This run uses the IHP SG13G2 PDK with a modified .lib file. The gates' delay, capacitance and power values were changed, so the results differ from those of the original IHP SG13G2. The other PDK files (.lef, .gds, wire RC) are unchanged.

==> config.mk <==
export PLATFORM = ihp-sg13g2
export DESIGN_NAME = contador_de_bits_param
export DESIGN_NICKNAME = d
export VERILOG_FILES = /design/src/rtl/contador_de_bits_param.sv
export SDC_FILE = /design/constraint.sdc
export NUM_CORES = 1
export LEC_CHECK = 0
export BUFFER_PORTS_ARGS = -buffer_cell sg13g2_buf_2
export CELL_PAD_IN_SITES_DETAIL_PLACEMENT = 2
export CELL_PAD_IN_SITES_GLOBAL_PLACEMENT = 2
export CORE_ASPECT_RATIO = 0.9
export CORE_MARGIN = 25
export CORE_UTILIZATION = 30
export DETAILED_ROUTE_END_ITERATION = 6
export HOLD_SLACK_MARGIN = 0.02
export LIB_FILES = /design/modified/sg13g2_stdcell_typ_1p20V_25C.lib
export PLACE_DENSITY_LB_ADDON = 0.1
export SLEW_MARGIN = 20
export SYNTH_ARGS = -nofsm -noshare
export SYNTH_HDL_FRONTEND = slang
export SYNTH_SLANG_ARGS = --single-unit
==> constraint.sdc <==
create_clock -name clk -period 2.8 [get_ports clk]
set_input_delay 0.28 -clock clk [delete_from_list [all_inputs] [get_ports clk]]
set_output_delay 0.28 -clock clk [all_outputs]
set_load 0.02 [all_outputs]
==> src/rtl/contador_de_bits_param.sv <==
// Parametrised bit counter: captures a word, counts bits matching a selectable
// criterion LANES bits per cycle, and holds the count on a valid/ready output.
module contador_de_bits_param #(
    parameter int WIDTH = 8,
    parameter int LANES = 1,
    parameter int CW    = $clog2(WIDTH + 1)
) (
    input  logic             clk,
    input  logic             reset,
    input  logic             valid_in,
    input  logic [WIDTH-1:0] data_in,
    input  logic [1:0]       modo,
    output logic             read_in,
    output logic             valid_out,
    input  logic             ready_out,
    output logic [CW-1:0]    data_out,
    output logic [1:0]       estados
);

    localparam int IW = $clog2(WIDTH + LANES + 1);
    localparam logic [WIDTH-1:0] LANE_MASK = {WIDTH{1'b1}} >> (WIDTH - LANES);

    typedef enum logic [1:0] {
        IDLE  = 2'd0,
        COUNT = 2'd1,
        DONE  = 2'd2
    } state_t;

    state_t           state;
    state_t           state_next;
    logic [WIDTH-1:0] word;
    logic             target;
    logic             target_in;
    logic [IW-1:0]    idx;
    logic [CW-1:0]    acc;
    logic [CW-1:0]    beat_sum;
    logic [WIDTH-1:0] window;
    logic [WIDTH-1:0] range_mask;
    logic             last_beat;

    // Modes 00/01 reduce to a constant target bit; 10/11 take it from the word.
    always_comb begin
        target_in = 1'b1;
        case (modo)
            2'b00:   target_in = 1'b1;
            2'b01:   target_in = 1'b0;
            2'b10:   target_in = data_in[WIDTH-1];
            default: target_in = data_in[0];
        endcase
    end

    // range_mask drops lane positions past the top of the word in the last beat.
    always_comb begin
        window     = word >> idx;
        range_mask = {WIDTH{1'b1}} >> idx;
        beat_sum   = CW'($countones((target ? window : ~window) & LANE_MASK & range_mask));
        last_beat  = (int'(idx) + LANES) >= WIDTH;
    end

    always_ff @(posedge clk or negedge reset) begin
        if (!reset) begin
            state <= IDLE;
        end else begin
            state <= state_next;
        end
    end

    always_comb begin
        state_next = state;
        case (state)
            IDLE:    if (valid_in)  state_next = COUNT;
            COUNT:   if (last_beat) state_next = DONE;
            DONE:    if (ready_out) state_next = IDLE;
            default: state_next = IDLE;
        endcase
    end

    always_ff @(posedge clk or negedge reset) begin
        if (!reset) begin
            word     <= '0;
            target   <= 1'b0;
            idx      <= '0;
            acc      <= '0;
            data_out <= '0;
        end else begin
            case (state)
                IDLE: begin
                    if (valid_in) begin
                        word   <= data_in;
                        target <= target_in;
                        acc    <= '0;
                        idx    <= '0;
                    end
                end
                COUNT: begin
                    acc <= acc + beat_sum;
                    idx <= idx + IW'(LANES);
                    if (last_beat) begin
                        data_out <= acc + beat_sum;
                    end
                end
                default: ;
            endcase
        end
    end

    always_comb begin
        read_in   = (state == IDLE);
        valid_out = (state == DONE);
        estados   = state;
    end

endmodule

==> ihp-sg13g2_excerpts/config.mk <==
# Some lines of ihp-sg13g2/config.mk
# A value set with ?= is a default, which the design's own settings replace.
export DONT_USE_CELLS += \
sg13g2_lgcp_1 \
sg13g2_sighold \
sg13g2_slgcp_1 \
sg13g2_dfrbp_2
export MIN_ROUTING_LAYER    ?= Metal2
export MAX_ROUTING_LAYER    ?= Metal5
==> ihp-sg13g2_excerpts/tech.lef <==
# Some lines of ihp-sg13g2/lef/sg13g2_tech.lef
LAYER Metal2
  TYPE ROUTING ;
  DIRECTION VERTICAL ;
  PITCH 0.48 ;
  WIDTH 0.20 ;
END Metal2
LAYER Metal3
  TYPE ROUTING ;
  DIRECTION HORIZONTAL ;
  PITCH 0.42 ;
  WIDTH 0.20 ;
END Metal3
LAYER Metal4
  TYPE ROUTING ;
  DIRECTION VERTICAL ;
  PITCH 0.48 ;
  WIDTH 0.20 ;
END Metal4
LAYER Metal5
  TYPE ROUTING ;
  DIRECTION HORIZONTAL ;
  PITCH 0.42 ;
  WIDTH 0.20 ;
END Metal5
# Some lines of ihp-sg13g2/lef/sg13g2_stdcell.lef
SITE CoreSite
  CLASS CORE ;
  SIZE 0.48 BY 3.78 ;
END CoreSite
==> ihp-sg13g2_excerpts/setRC.tcl <==
# Some lines of ihp-sg13g2/setRC.tcl
# kohm/um and pF/um, for estimates until the routed wires are extracted.
set_layer_rc -layer Metal2 -resistance 2.53519E-03 -capacitance 1.69121E-04
set_layer_rc -layer Metal3 -resistance 1.54329E-03 -capacitance 1.82832E-04
set_layer_rc -layer Metal4 -resistance 6.31424E-04 -capacitance 1.66454E-04
set_layer_rc -layer Metal5 -resistance 6.84051E-04 -capacitance 8.57431E-05
set_wire_rc -signal -resistance 2.07259E-03 -capacitance 1.73072E-04
set_wire_rc -clock -resistance 2.48603E-03 -capacitance 1.44812E-04
==> ihp-sg13g2_excerpts/modified/cells.lib <==
/* modified .lib: these are not the original PDK's values */
/* An excerpt, not the whole library; the values are the modified ones that the flow read. Cells:
   for some kinds of gate, the type with the most instances after synthesis. Some cells of the worst
   setup path after layout are included. Delay tables are given for some arcs of that path, cut to
   the rows and columns near its slews and loads. Further tables are examples, with their first few
   index points only. Everything else is left out. */
/* /design/modified/sg13g2_stdcell_typ_1p20V_25C.lib (modified) */
library (sg13g2_stdcell_typ_1p20V_25C) {
  delay_model : table_lookup;
  capacitive_load_unit (1,pf);
  leakage_power_unit : "1pW";
  time_unit : "1ns";
  voltage_unit : "1V";
  nom_voltage : 1.2;
  power_lut_template (POWER_7x7ds1) {
    variable_1 : input_transition_time;
    variable_2 : total_output_net_capacitance;
  }
  lu_table_template (TIMING_DELAY_7x7ds1) {
    variable_1 : input_net_transition;
    variable_2 : total_output_net_capacitance;
  }
  power_lut_template (passive_POWER_7x1ds1) {
    variable_1 : input_transition_time;
  }
  cell (sg13g2_a21oi_1) {
    area : 9.072;
    cell_leakage_power : 75.5548;
    pin (Y) {
      direction : "output";
      function : "!((A1*A2)+B1)";
      max_capacitance : 0.3;
      timing () {
        related_pin : "A1";
        timing_sense : negative_unate;
        timing_type : combinational;
        cell_rise (TIMING_DELAY_7x7ds1) {
          index_1 ("0.0186, 0.0966, 0.174");
          index_2 ("0.001, 0.0234, 0.039");
          values ( \
            "0.0774018, 0.29486, 0.443414", \
            "0.119869, 0.348417, 0.497671", \
            "0.143115, 0.393446, 0.544599" \
          );
        }
      }
    }
    pin (A1) {
      direction : "input";
      capacitance : 0.00247141;
      rise_capacitance : 0.00244845;
      fall_capacitance : 0.00249437;
    }
    pin (A2) {
      direction : "input";
      capacitance : 0.00250058;
      rise_capacitance : 0.00253857;
      fall_capacitance : 0.00246259;
    }
    pin (B1) {
      direction : "input";
      capacitance : 0.0023602;
      rise_capacitance : 0.00241802;
      fall_capacitance : 0.00230239;
    }
  }
  cell (sg13g2_and4_1) {
    area : 14.5152;
    cell_leakage_power : 161.024;
    pin (X) {
      direction : "output";
      function : "(A*B*C*D)";
      max_capacitance : 0.3;
      timing () {
        related_pin : "B";
        timing_sense : positive_unate;
        timing_type : combinational;
        cell_fall (TIMING_DELAY_7x7ds1) {
          index_1 ("0.174, 0.3294");
          index_2 ("0.001, 0.0234");
          values ( \
            "0.176146, 0.257084", \
            "0.224359, 0.310662" \
          );
        }
      }
    }
    pin (A) {
      direction : "input";
      capacitance : 0.00267784;
      rise_capacitance : 0.00266273;
      fall_capacitance : 0.00269295;
    }
    pin (B) {
      direction : "input";
      capacitance : 0.00282024;
      rise_capacitance : 0.00285919;
      fall_capacitance : 0.00278128;
    }
    pin (C) {
      direction : "input";
      capacitance : 0.00281504;
      rise_capacitance : 0.00286452;
      fall_capacitance : 0.00276557;
    }
    pin (D) {
      direction : "input";
      capacitance : 0.00282404;
      rise_capacitance : 0.00288418;
      fall_capacitance : 0.00276389;
    }
  }
  cell (sg13g2_buf_1) {
    area : 7.2576;
    cell_leakage_power : 67.2934;
    pin (X) {
      direction : "output";
      function : "A";
      max_capacitance : 0.3;
      timing () {
        related_pin : "A";
        timing_sense : positive_unate;
        timing_type : combinational;
        cell_rise (TIMING_DELAY_7x7ds1) {
          index_1 ("0.174, 0.3294, 0.6408");
          index_2 ("0.001, 0.0234, 0.039");
          values ( \
            "0.147379, 0.242506, 0.304367", \
            "0.188729, 0.28784, 0.349584", \
            "0.24432, 0.353591, 0.414806" \
          );
        }
      }
    }
    pin (A) {
      direction : "input";
      capacitance : 0.00212759;
      rise_capacitance : 0.00215517;
      fall_capacitance : 0.00210001;
    }
  }
  cell (sg13g2_dfrbpq_1) {
    area : 48.9888;
    cell_leakage_power : 428.833;
    pin (Q) {
      direction : "output";
      function : "IQ";
      max_capacitance : 0.3;
      timing () {
        related_pin : "CLK";
        timing_sense : non_unate;
        timing_type : rising_edge;
        cell_rise (TIMING_DELAY_7x7ds1) {
          index_1 ("0.0186, 0.0966");
          index_2 ("0.0234, 0.039");
          values ( \
            "0.270298, 0.323144", \
            "0.316836, 0.369823" \
          );
        }
      }
    }
    pin (CLK) {
      direction : "input";
      capacitance : 0.00268659;
      rise_capacitance : 0.00288027;
      fall_capacitance : 0.00246063;
      internal_power () {
        rise_power (passive_POWER_7x1ds1) {
          index_1 ("0.0186, 0.0966");
          values ( \
            "0.0110468, 0.0106605" \
          );
        }
      }
    }
    pin (D) {
      direction : "input";
      capacitance : 0.00137703;
      rise_capacitance : 0.00136724;
      fall_capacitance : 0.00138683;
    }
    pin (RESET_B) {
      direction : "input";
      capacitance : 0.00493406;
      rise_capacitance : 0.00494369;
      fall_capacitance : 0.00492603;
    }
    ff (IQ,IQN) {
      clear : "RESET_B'";
      clocked_on : "CLK";
      next_state : "D";
    }
  }
  cell (sg13g2_inv_1) {
    area : 5.4432;
    cell_leakage_power : 74.9738;
    pin (Y) {
      direction : "output";
      function : "!(A)";
      max_capacitance : 0.3;
      timing () {
        related_pin : "A";
        timing_sense : negative_unate;
        timing_type : combinational;
        cell_rise (TIMING_DELAY_7x7ds1) {
          index_1 ("0.0186, 0.0966");
          index_2 ("0.001, 0.0234, 0.039");
          values ( \
            "0.0222099, 0.0916887, 0.138388", \
            "0.0430201, 0.137569, 0.186129" \
          );
        }
      }
    }
    pin (A) {
      direction : "input";
      capacitance : 0.00312552;
      rise_capacitance : 0.00318193;
      fall_capacitance : 0.00306912;
    }
  }
  cell (sg13g2_mux2_1) {
    area : 18.144;
    cell_leakage_power : 330.094;
    pin (X) {
      direction : "output";
      function : "(!S*A0)+(S*A1)";
      max_capacitance : 0.3;
      timing () {
        related_pin : "A1";
        timing_sense : positive_unate;
        timing_type : combinational;
        cell_fall (TIMING_DELAY_7x7ds1) {
          index_1 ("0.0186, 0.0966");
          index_2 ("0.039, 0.0648");
          values ( \
            "0.251142, 0.321283", \
            "0.290579, 0.360809" \
          );
        }
      }
      internal_power () {
        related_pin : "S";
        rise_power (POWER_7x7ds1) {
          index_1 ("0.0186, 0.0966, 0.174");
          index_2 ("0.001, 0.0234, 0.039");
          values ( \
            "0.00916754, 0.00955194, 0.00957972", \
            "0.00907528, 0.0094402, 0.00949918", \
            "0.00904377, 0.00933718, 0.00939939" \
          );
        }
      }
    }
    pin (A0) {
      direction : "input";
      capacitance : 0.00300299;
      rise_capacitance : 0.00304885;
      fall_capacitance : 0.00295713;
    }
    pin (A1) {
      direction : "input";
      capacitance : 0.00311538;
      rise_capacitance : 0.00316105;
      fall_capacitance : 0.00306971;
    }
    pin (S) {
      direction : "input";
      capacitance : 0.00545433;
      rise_capacitance : 0.00550432;
      fall_capacitance : 0.00540435;
    }
  }
  cell (sg13g2_nand2_1) {
    area : 7.2576;
    cell_leakage_power : 107.244;
    pin (Y) {
      direction : "output";
      function : "!(A*B)";
      max_capacitance : 0.3;
      internal_power () {
        related_pin : "B";
        rise_power (POWER_7x7ds1) {
          index_1 ("0.0186, 0.0966, 0.174");
          index_2 ("0.001, 0.0234, 0.039");
          values ( \
            "0.00218669, 0.00235208, 0.00232441", \
            "0.00201568, 0.00219948, 0.00220531", \
            "0.0021461, 0.00213035, 0.00217195" \
          );
        }
      }
    }
    pin (A) {
      direction : "input";
      capacitance : 0.00285707;
      rise_capacitance : 0.00289836;
      fall_capacitance : 0.00281578;
    }
    pin (B) {
      direction : "input";
      capacitance : 0.00294834;
      rise_capacitance : 0.00306507;
      fall_capacitance : 0.0028316;
    }
  }
  cell (sg13g2_nand3_1) {
    area : 9.072;
    pin (Y) {
      direction : "output";
      function : "!(A*B*C)";
      max_capacitance : 0.3;
      timing () {
        related_pin : "B";
        timing_sense : negative_unate;
        timing_type : combinational;
        cell_fall (TIMING_DELAY_7x7ds1) {
          index_1 ("0.0966, 0.174, 0.3294, 0.6408");
          index_2 ("0.001, 0.0234");
          values ( \
            "0.137191, 0.385902", \
            "0.166836, 0.440477", \
            "0.206808, 0.533752", \
            "0.262195, 0.684542" \
          );
        }
      }
    }
    pin (A) {
      direction : "input";
      capacitance : 0.00285097;
      rise_capacitance : 0.00288658;
      fall_capacitance : 0.00281536;
    }
    pin (B) {
      direction : "input";
      capacitance : 0.0029794;
      rise_capacitance : 0.00308376;
      fall_capacitance : 0.00287503;
    }
    pin (C) {
      direction : "input";
      capacitance : 0.00294938;
      rise_capacitance : 0.00306925;
      fall_capacitance : 0.00282951;
    }
  }
  cell (sg13g2_nor2b_1) {
    area : 9.072;
    cell_leakage_power : 92.4832;
    pin (Y) {
      direction : "output";
      function : "!(A+!B_N)";
      max_capacitance : 0.3;
    }
    pin (A) {
      direction : "input";
      capacitance : 0.00318659;
      rise_capacitance : 0.00326714;
      fall_capacitance : 0.00310604;
    }
    pin (B_N) {
      direction : "input";
      capacitance : 0.00246986;
      rise_capacitance : 0.00250278;
      fall_capacitance : 0.00243696;
    }
  }
  cell (sg13g2_nor4_1) {
    area : 10.8864;
    pin (Y) {
      direction : "output";
      function : "!(A+B+C+D)";
      max_capacitance : 0.3;
      timing () {
        related_pin : "C";
        timing_sense : negative_unate;
        timing_type : combinational;
        cell_rise (TIMING_DELAY_7x7ds1) {
          index_1 ("0.0186, 0.0966");
          index_2 ("0.001, 0.0234, 0.039");
          values ( \
            "0.165973, 0.619732, 0.931362", \
            "0.206662, 0.663658, 0.976368" \
          );
        }
      }
    }
    pin (A) {
      direction : "input";
      capacitance : 0.00325556;
      rise_capacitance : 0.00321812;
      fall_capacitance : 0.00329299;
    }
    pin (B) {
      direction : "input";
      capacitance : 0.00327327;
      rise_capacitance : 0.00326332;
      fall_capacitance : 0.00328321;
    }
    pin (C) {
      direction : "input";
      capacitance : 0.00323984;
      rise_capacitance : 0.00325493;
      fall_capacitance : 0.00322474;
    }
    pin (D) {
      direction : "input";
      capacitance : 0.00308752;
      rise_capacitance : 0.00318766;
      fall_capacitance : 0.0029874;
    }
  }
  cell (sg13g2_o21ai_1) {
    area : 9.072;
    cell_leakage_power : 129.173;
    pin (Y) {
      direction : "output";
      function : "!((A1+A2)*B1)";
      max_capacitance : 0.3;
      timing () {
        related_pin : "A1";
        timing_sense : negative_unate;
        timing_type : combinational;
        cell_rise (TIMING_DELAY_7x7ds1) {
          index_1 ("0.0186, 0.0966");
          index_2 ("0.001, 0.0234, 0.039");
          values ( \
            "0.107615, 0.360039, 0.532884", \
            "0.153511, 0.412212, 0.585512" \
          );
        }
      }
    }
    pin (A1) {
      direction : "input";
      capacitance : 0.0034727;
      rise_capacitance : 0.00356811;
      fall_capacitance : 0.00337729;
    }
    pin (A2) {
      direction : "input";
      capacitance : 0.00344082;
      rise_capacitance : 0.00363337;
      fall_capacitance : 0.00324827;
    }
    pin (B1) {
      direction : "input";
      capacitance : 0.00330592;
      rise_capacitance : 0.00339861;
      fall_capacitance : 0.00321323;
    }
  }
  cell (sg13g2_or4_1) {
    area : 14.5152;
    cell_leakage_power : 107.975;
    pin (X) {
      direction : "output";
      function : "(A+B+C+D)";
      max_capacitance : 0.3;
      timing () {
        related_pin : "A";
        timing_sense : positive_unate;
        timing_type : combinational;
        cell_rise (TIMING_DELAY_7x7ds1) {
          index_1 ("0.0186, 0.0966");
          index_2 ("0.001, 0.0234, 0.039");
          values ( \
            "0.072954, 0.148166, 0.195886", \
            "0.11948, 0.194527, 0.242263" \
          );
        }
      }
    }
    pin (A) {
      direction : "input";
      capacitance : 0.00209616;
      rise_capacitance : 0.00210683;
      fall_capacitance : 0.00208549;
    }
    pin (B) {
      direction : "input";
      capacitance : 0.00202269;
      rise_capacitance : 0.00205112;
      fall_capacitance : 0.00199427;
    }
    pin (C) {
      direction : "input";
      capacitance : 0.00199616;
      rise_capacitance : 0.00203745;
      fall_capacitance : 0.00195487;
    }
    pin (D) {
      direction : "input";
      capacitance : 0.00192965;
      rise_capacitance : 0.00201412;
      fall_capacitance : 0.00184519;
    }
  }
  cell (sg13g2_xnor2_1) {
    area : 14.5152;
    cell_leakage_power : 223.982;
    pin (Y) {
      direction : "output";
      function : "!(A^B)";
      max_capacitance : 0.3;
      timing () {
        related_pin : "A";
        timing_sense : non_unate;
        timing_type : combinational;
        cell_rise (TIMING_DELAY_7x7ds1) {
          index_1 ("0.0186, 0.0966");
          index_2 ("0.001, 0.0234, 0.039");
          values ( \
            "0.0609236, 0.208785, 0.309509", \
            "0.0917703, 0.244813, 0.345944" \
          );
        }
      }
    }
    pin (A) {
      direction : "input";
      capacitance : 0.00432878;
      rise_capacitance : 0.00435433;
      fall_capacitance : 0.00430322;
    }
    pin (B) {
      direction : "input";
      capacitance : 0.003918;
      rise_capacitance : 0.0039344;
      fall_capacitance : 0.0039016;
    }
  }
}
# results with the modified .lib
# Yosys cells after proc, flatten, opt, wreduce, memory -nomap -nowiden
# Index checks and enable logic that the tools add are counted.
# totals
register_bits	23
latch_bits	0
ram_bits	0
rom_bits	0
out_inout_bits	8
wordCells	44
n_memories	0
# classes
add_sub_neg	10
mul	0
div_mod_pow	0
order_cmp	1
n_eq_ne	7
n_shift	2
muxes	9
bitwise	2
reduce_logical	7
# ops
operator	count
4-bit one-hot mux with 2 select lines	2
1-bit by 1-bit adder with 2-bit output	4
1-bit by 8-bit bitwise AND with 8-bit output	1
8-bit by 4-bit >> shifter with 1-bit output	1
8-bit by 4-bit >> shifter with 8-bit output, first input constant	1
2-bit by 2-bit adder with 3-bit output	2
2-bit 2-to-1 mux	3
2-bit one-hot mux with 3 select lines	1
2-bit AND reduction	3
4-bit by 1-bit adder with 5-bit output, second input constant	1
5-bit by 4-bit greater-or-equal comparator with 1-bit output, second input constant	1
3-bit by 3-bit adder with 4-bit output	1
4-bit by 1-bit adder with 4-bit output, second input constant	1
4-bit adder	1
2-bit by 1-bit == test with 1-bit output, second input constant	2
2-bit == test, second input constant	2
2-bit zero test	2
4-bit 2-to-1 mux	1
2-bit inequality test, second input constant	2
1-bit one-hot mux with 3 select lines	1
3-bit AND reduction	1
2-bit by 1-bit inequality test with 1-bit output, second input constant	1
2-bit nonzero test	1
1-bit 2-to-1 mux	1
1-bit inverter	1

# Depth between registers and ports, before layout
# depth
depth_word	9
ltp_mapped	7
ltp_nobuf	5

# Least setup slack after synthesis
# Ideal clock, no wire load.
# synth_timing
path_kind	register -> register
from	register state[0], in the netlist estados[0]
to	register data_out[0]
setup_time_ps	165
arrival_ps	1489
required_ps	2635
slack_ps	1146
path_stages_with_launch	7
synth_period_minus_slack_ps	1654
cell_sequence	dfrbpq_1 nor2b_2 o21ai_1 buf_4 nor4_1 nor4_1 nand3_1
# synth_via
elab_chain_len	2
# synth_lines
element	line	rtl
start, declared	29	state_t state;
start signal, assigned	64	state <= state_next;
2-bit by 1-bit == test with 1-bit output	86	case (state)
2-bit AND reduction (no source line)	--	
end signal, assigned	99	data_out <= acc + beat_sum;
end, declared	16	output logic [CW-1:0] data_out,
# No other way between the ends.
# A chain may end at the register's enable or synchronous reset.

# Worst setup path in the final report
# layout_timing
from	register idx[0]
to	register data_out[0]
# layout_via
elab_chain_len	8
# layout_lines
element	line	rtl
start, declared	34	logic [IW-1:0] idx;
start signal, assigned	97	idx <= idx + IW'(LANES);
8-bit by 4-bit >> shifter with 1-bit output	54	window = word >> idx;
1-bit inverter	56	beat_sum = CW'($countones((target ? window : ~window) & LANE_MASK & range_mask));
1-bit 2-to-1 mux	56	
1-bit by 8-bit bitwise AND with 8-bit output	56	
1-bit by 1-bit adder with 2-bit output (implied by the code)	56	
2-bit by 2-bit adder with 3-bit output (implied by the code)	56	
3-bit by 3-bit adder with 4-bit output (implied by the code)	56	
4-bit adder	99	
# Several ways; a longest one is shown, not always the timed one.

# The excerpt's cells in the synthesized netlist
# synth_cell_usage
cell	count	total_area_um2
dfrbpq_1	23	1126.7
nand2_1	14	101.6
mux2_1	13	235.9
o21ai_1	11	99.8
inv_1	11	59.9
nand3_1	6	54.4
xnor2_1	5	72.6
a21oi_1	4	36.3
nor2b_1	4	36.3
buf_1	3	21.8
and4_1	2	29.0
nor4_1	2	21.8
or4_1	1	14.5
other types (14)	25	380.9
total	124	2291.5

# Worst setup path after layout, arc by arc
# With extracted wires. A load is pins plus wire; the timer also models wire resistance, so a delay can differ from the table's value at that load.
# layout_launch
path_kind	register -> register
launch_clock_arrival_ns	0.2779
# layout_arcs
cell	arc	edge_in_out	wire_delay_in_ns	input_slew_ns	fanout	load_cap_pF	cell_delay_ns
dfrbpq_1	CLK->Q	rise->rise	0.0000	0.0620	8	0.0356	0.3375
buf_1	A->X	rise->rise	0.0003	0.1826	2	0.0238	0.2464
mux4_1	S0->X	rise->fall	0.0002	0.1477	1	0.0042	0.3151
mux2_1	A1->X	fall->fall	0.0000	0.0509	8	0.0476	0.2902
and4_1	B->X	fall->fall	0.0008	0.1914	1	0.0038	0.1915
nor4_1	C->Y	fall->rise	0.0000	0.0394	1	0.0043	0.2433
nand3_1	B->Y	rise->fall	0.0000	0.2435	1	0.0021	0.1996
# layout_capture
arrival_ns	2.1030
required_ns	2.9125
slack_ns	0.8095

# results with the modified .lib
==> results.sh <==
export IMPL_ir_drop_uv=6830
export IMPL_worst_pin_slew_ns=0.534
export IMPL_ios=22
export IMPL_crit_required_ns=2.91
export IMPL_drtPass1Iterations=4
export IMPL_placed_area_um2=2450
export IMPL_synth_seq_area_share_pct=49.2
export IMPL_n_antenna_cell=0
export IMPL_min_path_type="primary input to flip-flop"
export IMPL_coreArea_um2=7280
export IMPL_drtAntennaViolNets=0
export IMPL_finalWirelength_mm=4.48
export IMPL_tns_ns=0
export IMPL_start_util_pct=31.5
export IMPL_fanout_violations=0
export IMPL_ys_types=27
export IMPL_layout_common_cells="dfrbpq_1, buf_2, nand2_1, mux2_1, inv_1"
export IMPL_cpPeakStageDelay_ns=0.34
export IMPL_finalHoldViolCount=0
export IMPL_cts_buffers=5
export IMPL_synthCells=124
export IMPL_die_area_um2=18900
export IMPL_rows=21
export IMPL_track_usage_pct=3.47
export IMPL_grt_pass1_vias=1097
export IMPL_routedWlPerCell_um=28.9
export IMPL_design_area_um2=2530
export IMPL_finalCritPeriodShare_pct=71.1
export IMPL_fmaxAchievable_ghz=0.502
export IMPL_setup_worst_path_end_class="flip-flop"
export IMPL_htree_num_levels=2
export IMPL_crit_slowest_cell="dfrbpq_1"
export IMPL_antenna_found_initial=0
export IMPL_p_leak_uw=0.342
export IMPL_crit_type="flip-flop to flip-flop"
export IMPL_fillers=496
export IMPL_p_total_uw=1350
export IMPL_layout_drive_gt1_share_pct=18.7
export IMPL_synth_area_um2=2290
export IMPL_worstSkewPairLatency_ns=0.28
export IMPL_path_max_fanout=8
export IMPL_report_final_slew_viol_count=0
export IMPL_synth_avg_cell_area_um2=18.5
export IMPL_postCtsResizedCells=0
export IMPL_slew_headroom_pct=78.7
export IMPL_clkTransAtPathRegs_ns=0.07
export IMPL_fin_skew_ns=0.00971
export IMPL_root_buffer="buf_4"
export IMPL_grt_max_degree=9
export IMPL_clock_sinks=23
export IMPL_rsz0062_at_grt="no"
export IMPL_dr_first_iter_drc_count=39
export IMPL_crit_chain="buf_1 > mux4_1 > mux2_1 > and4_1 > nor4_1 > nand3_1"
export IMPL_ctsLongestPathBuffers=2
export IMPL_maxCapViolCount=0
export IMPL_chipWidth_um=142
export IMPL_drc_errors=0
export IMPL_areaGrowthSynthToFinish_pct=10.3
export IMPL_vias_per_cell=6.30
export IMPL_dr_total_vias=976
export IMPL_power_density_nw_per_um2=535
export IMPL_cts_setup_buffers=0
export IMPL_setup_viol=0
export IMPL_io_buffers=21
export IMPL_period_needed_ns=1.99
export IMPL_gr_total_overflow=0
export IMPL_startpoint_type="flip-flop"
export IMPL_syn_nets=138
export IMPL_ctsHoldBuffers=0
export IMPL_fp_dieH_um=133
export IMPL_grt_pass1_wl_mm=7.24
export IMPL_synth_warnings=1
export IMPL_final_common_cell="dfrbpq_1"
export IMPL_status="complete, no violations"
export IMPL_tap_cells=0
export IMPL_crit_arrival_ns=2.10
export IMPL_nNetsFinal=170
export IMPL_place_gp_congestion=0.485
export IMPL_synth_seq_cells=23
export IMPL_cts_tree="done"
export IMPL_post_dp_hpwl_mm=3.62
==> where the power goes <==
part / switching (uW) / internal [uW]
Clock: 69.6 / 57.8
Sequential: 83.2 / 646
Combinational: 263 / 233
Total: 416 / 937
==> worst paths after layout <==
check                                 from          end  slack, ns  depth (start not counted)
max in group asynchronous            reset       target       1.84                          3
worst min register to register     word[1]      word[1]       0.41                          1
min in group asynchronous            reset      word[5]       0.26                          1
worst min-delay path            data_in[4]      word[4]       0.24                          2
worst max-delay path                idx[0]  data_out[0]       0.81                          6
worst max register to register      idx[0]  data_out[0]       0.81                          6
==> critical path: cells and delay by family (launching register included) <==
kind                   cells  cell delay [ns]
buffers and inverters      1             0.25
DFF                        1             0.34
and+or+nand+nor            3             0.63
muxes                      2             0.61
==> metal layers <==
layer | part of all wire, % | track usage [%] | up-vias | wire [um]
Metal5 | 0 | 0 | - | 0
Metal3 | 46 | 5.75 | 8 | 2040
Metal2 | 54 | 8.40 | 452 | 2400
Metal4 | 0.87 | 0 | 0 | 39
Metal1 | - | - | 516 | -
==> state kept, by name, summed over array words and instances, names as in the netlist <==
register  cells
word          8
acc           4
target        1
idx           4
estados       2
data_out      4
==> per-stage QoR <==
step / setup slack, ns / hold slack [ns] / instances / util (%)
global placement: 0.877 / 0.387 / 149 / 33.7
detailed placement: 0.803 / 0.393 / 149 / 33.7
global route: 0.670 / 0.227 / 155 / 34.7
finish: 0.810 / 0.244 / 155 / 34.7
floorplan: 1.15 / 0.369 / 124 / -
CTS: 0.776 / 0.231 / 155 / 34.7
==> final cells by class <==
cell class / count / area [um^2] / area share, %
Sequential cell: 23 / 1130 / 44.6
Inverter: 11 / 59.9 / 2.37
Clock buffer: 5 / 72.6 / 2.87
Multi-Input combinational cell: 84 / 1000 / 39.6
Timing Repair Buffer: 31 / 263 / 10.4
Clock inverter: 1 / 5.44 / 0.215
==> cell families after synthesis <==
logic type      share of synthesized area [%]
simple gates                             18.9
flops                                    49.2
compound gates                           7.91
buf+inv                                  7.21
mux                                      13.6
xor+xnor                                 3.17
==> synthesized netlist by cell type (all sizes together) <==
master,instances,share of area (%)
nor4,3,1.9
buf,6,4.6
nand2b,2,0.79
mux2,13,10
and3,1,0.55
nor2,3,0.95
xnor2,5,3.2
o21ai,11,4.4
or4,1,0.63
a22oi,3,1.4
a21oi,4,1.6
nor3,2,0.79
a21o,1,0.55
nand3b,3,1.7
inv,11,2.6
nand4,3,1.4
nand3,6,2.4
dfrbpq,23,49
nand2,14,4.4
and4,2,1.3
mux4,2,3.3
nor2b,5,2.1
No activity file was read; power rests on OpenSTA's default activity.
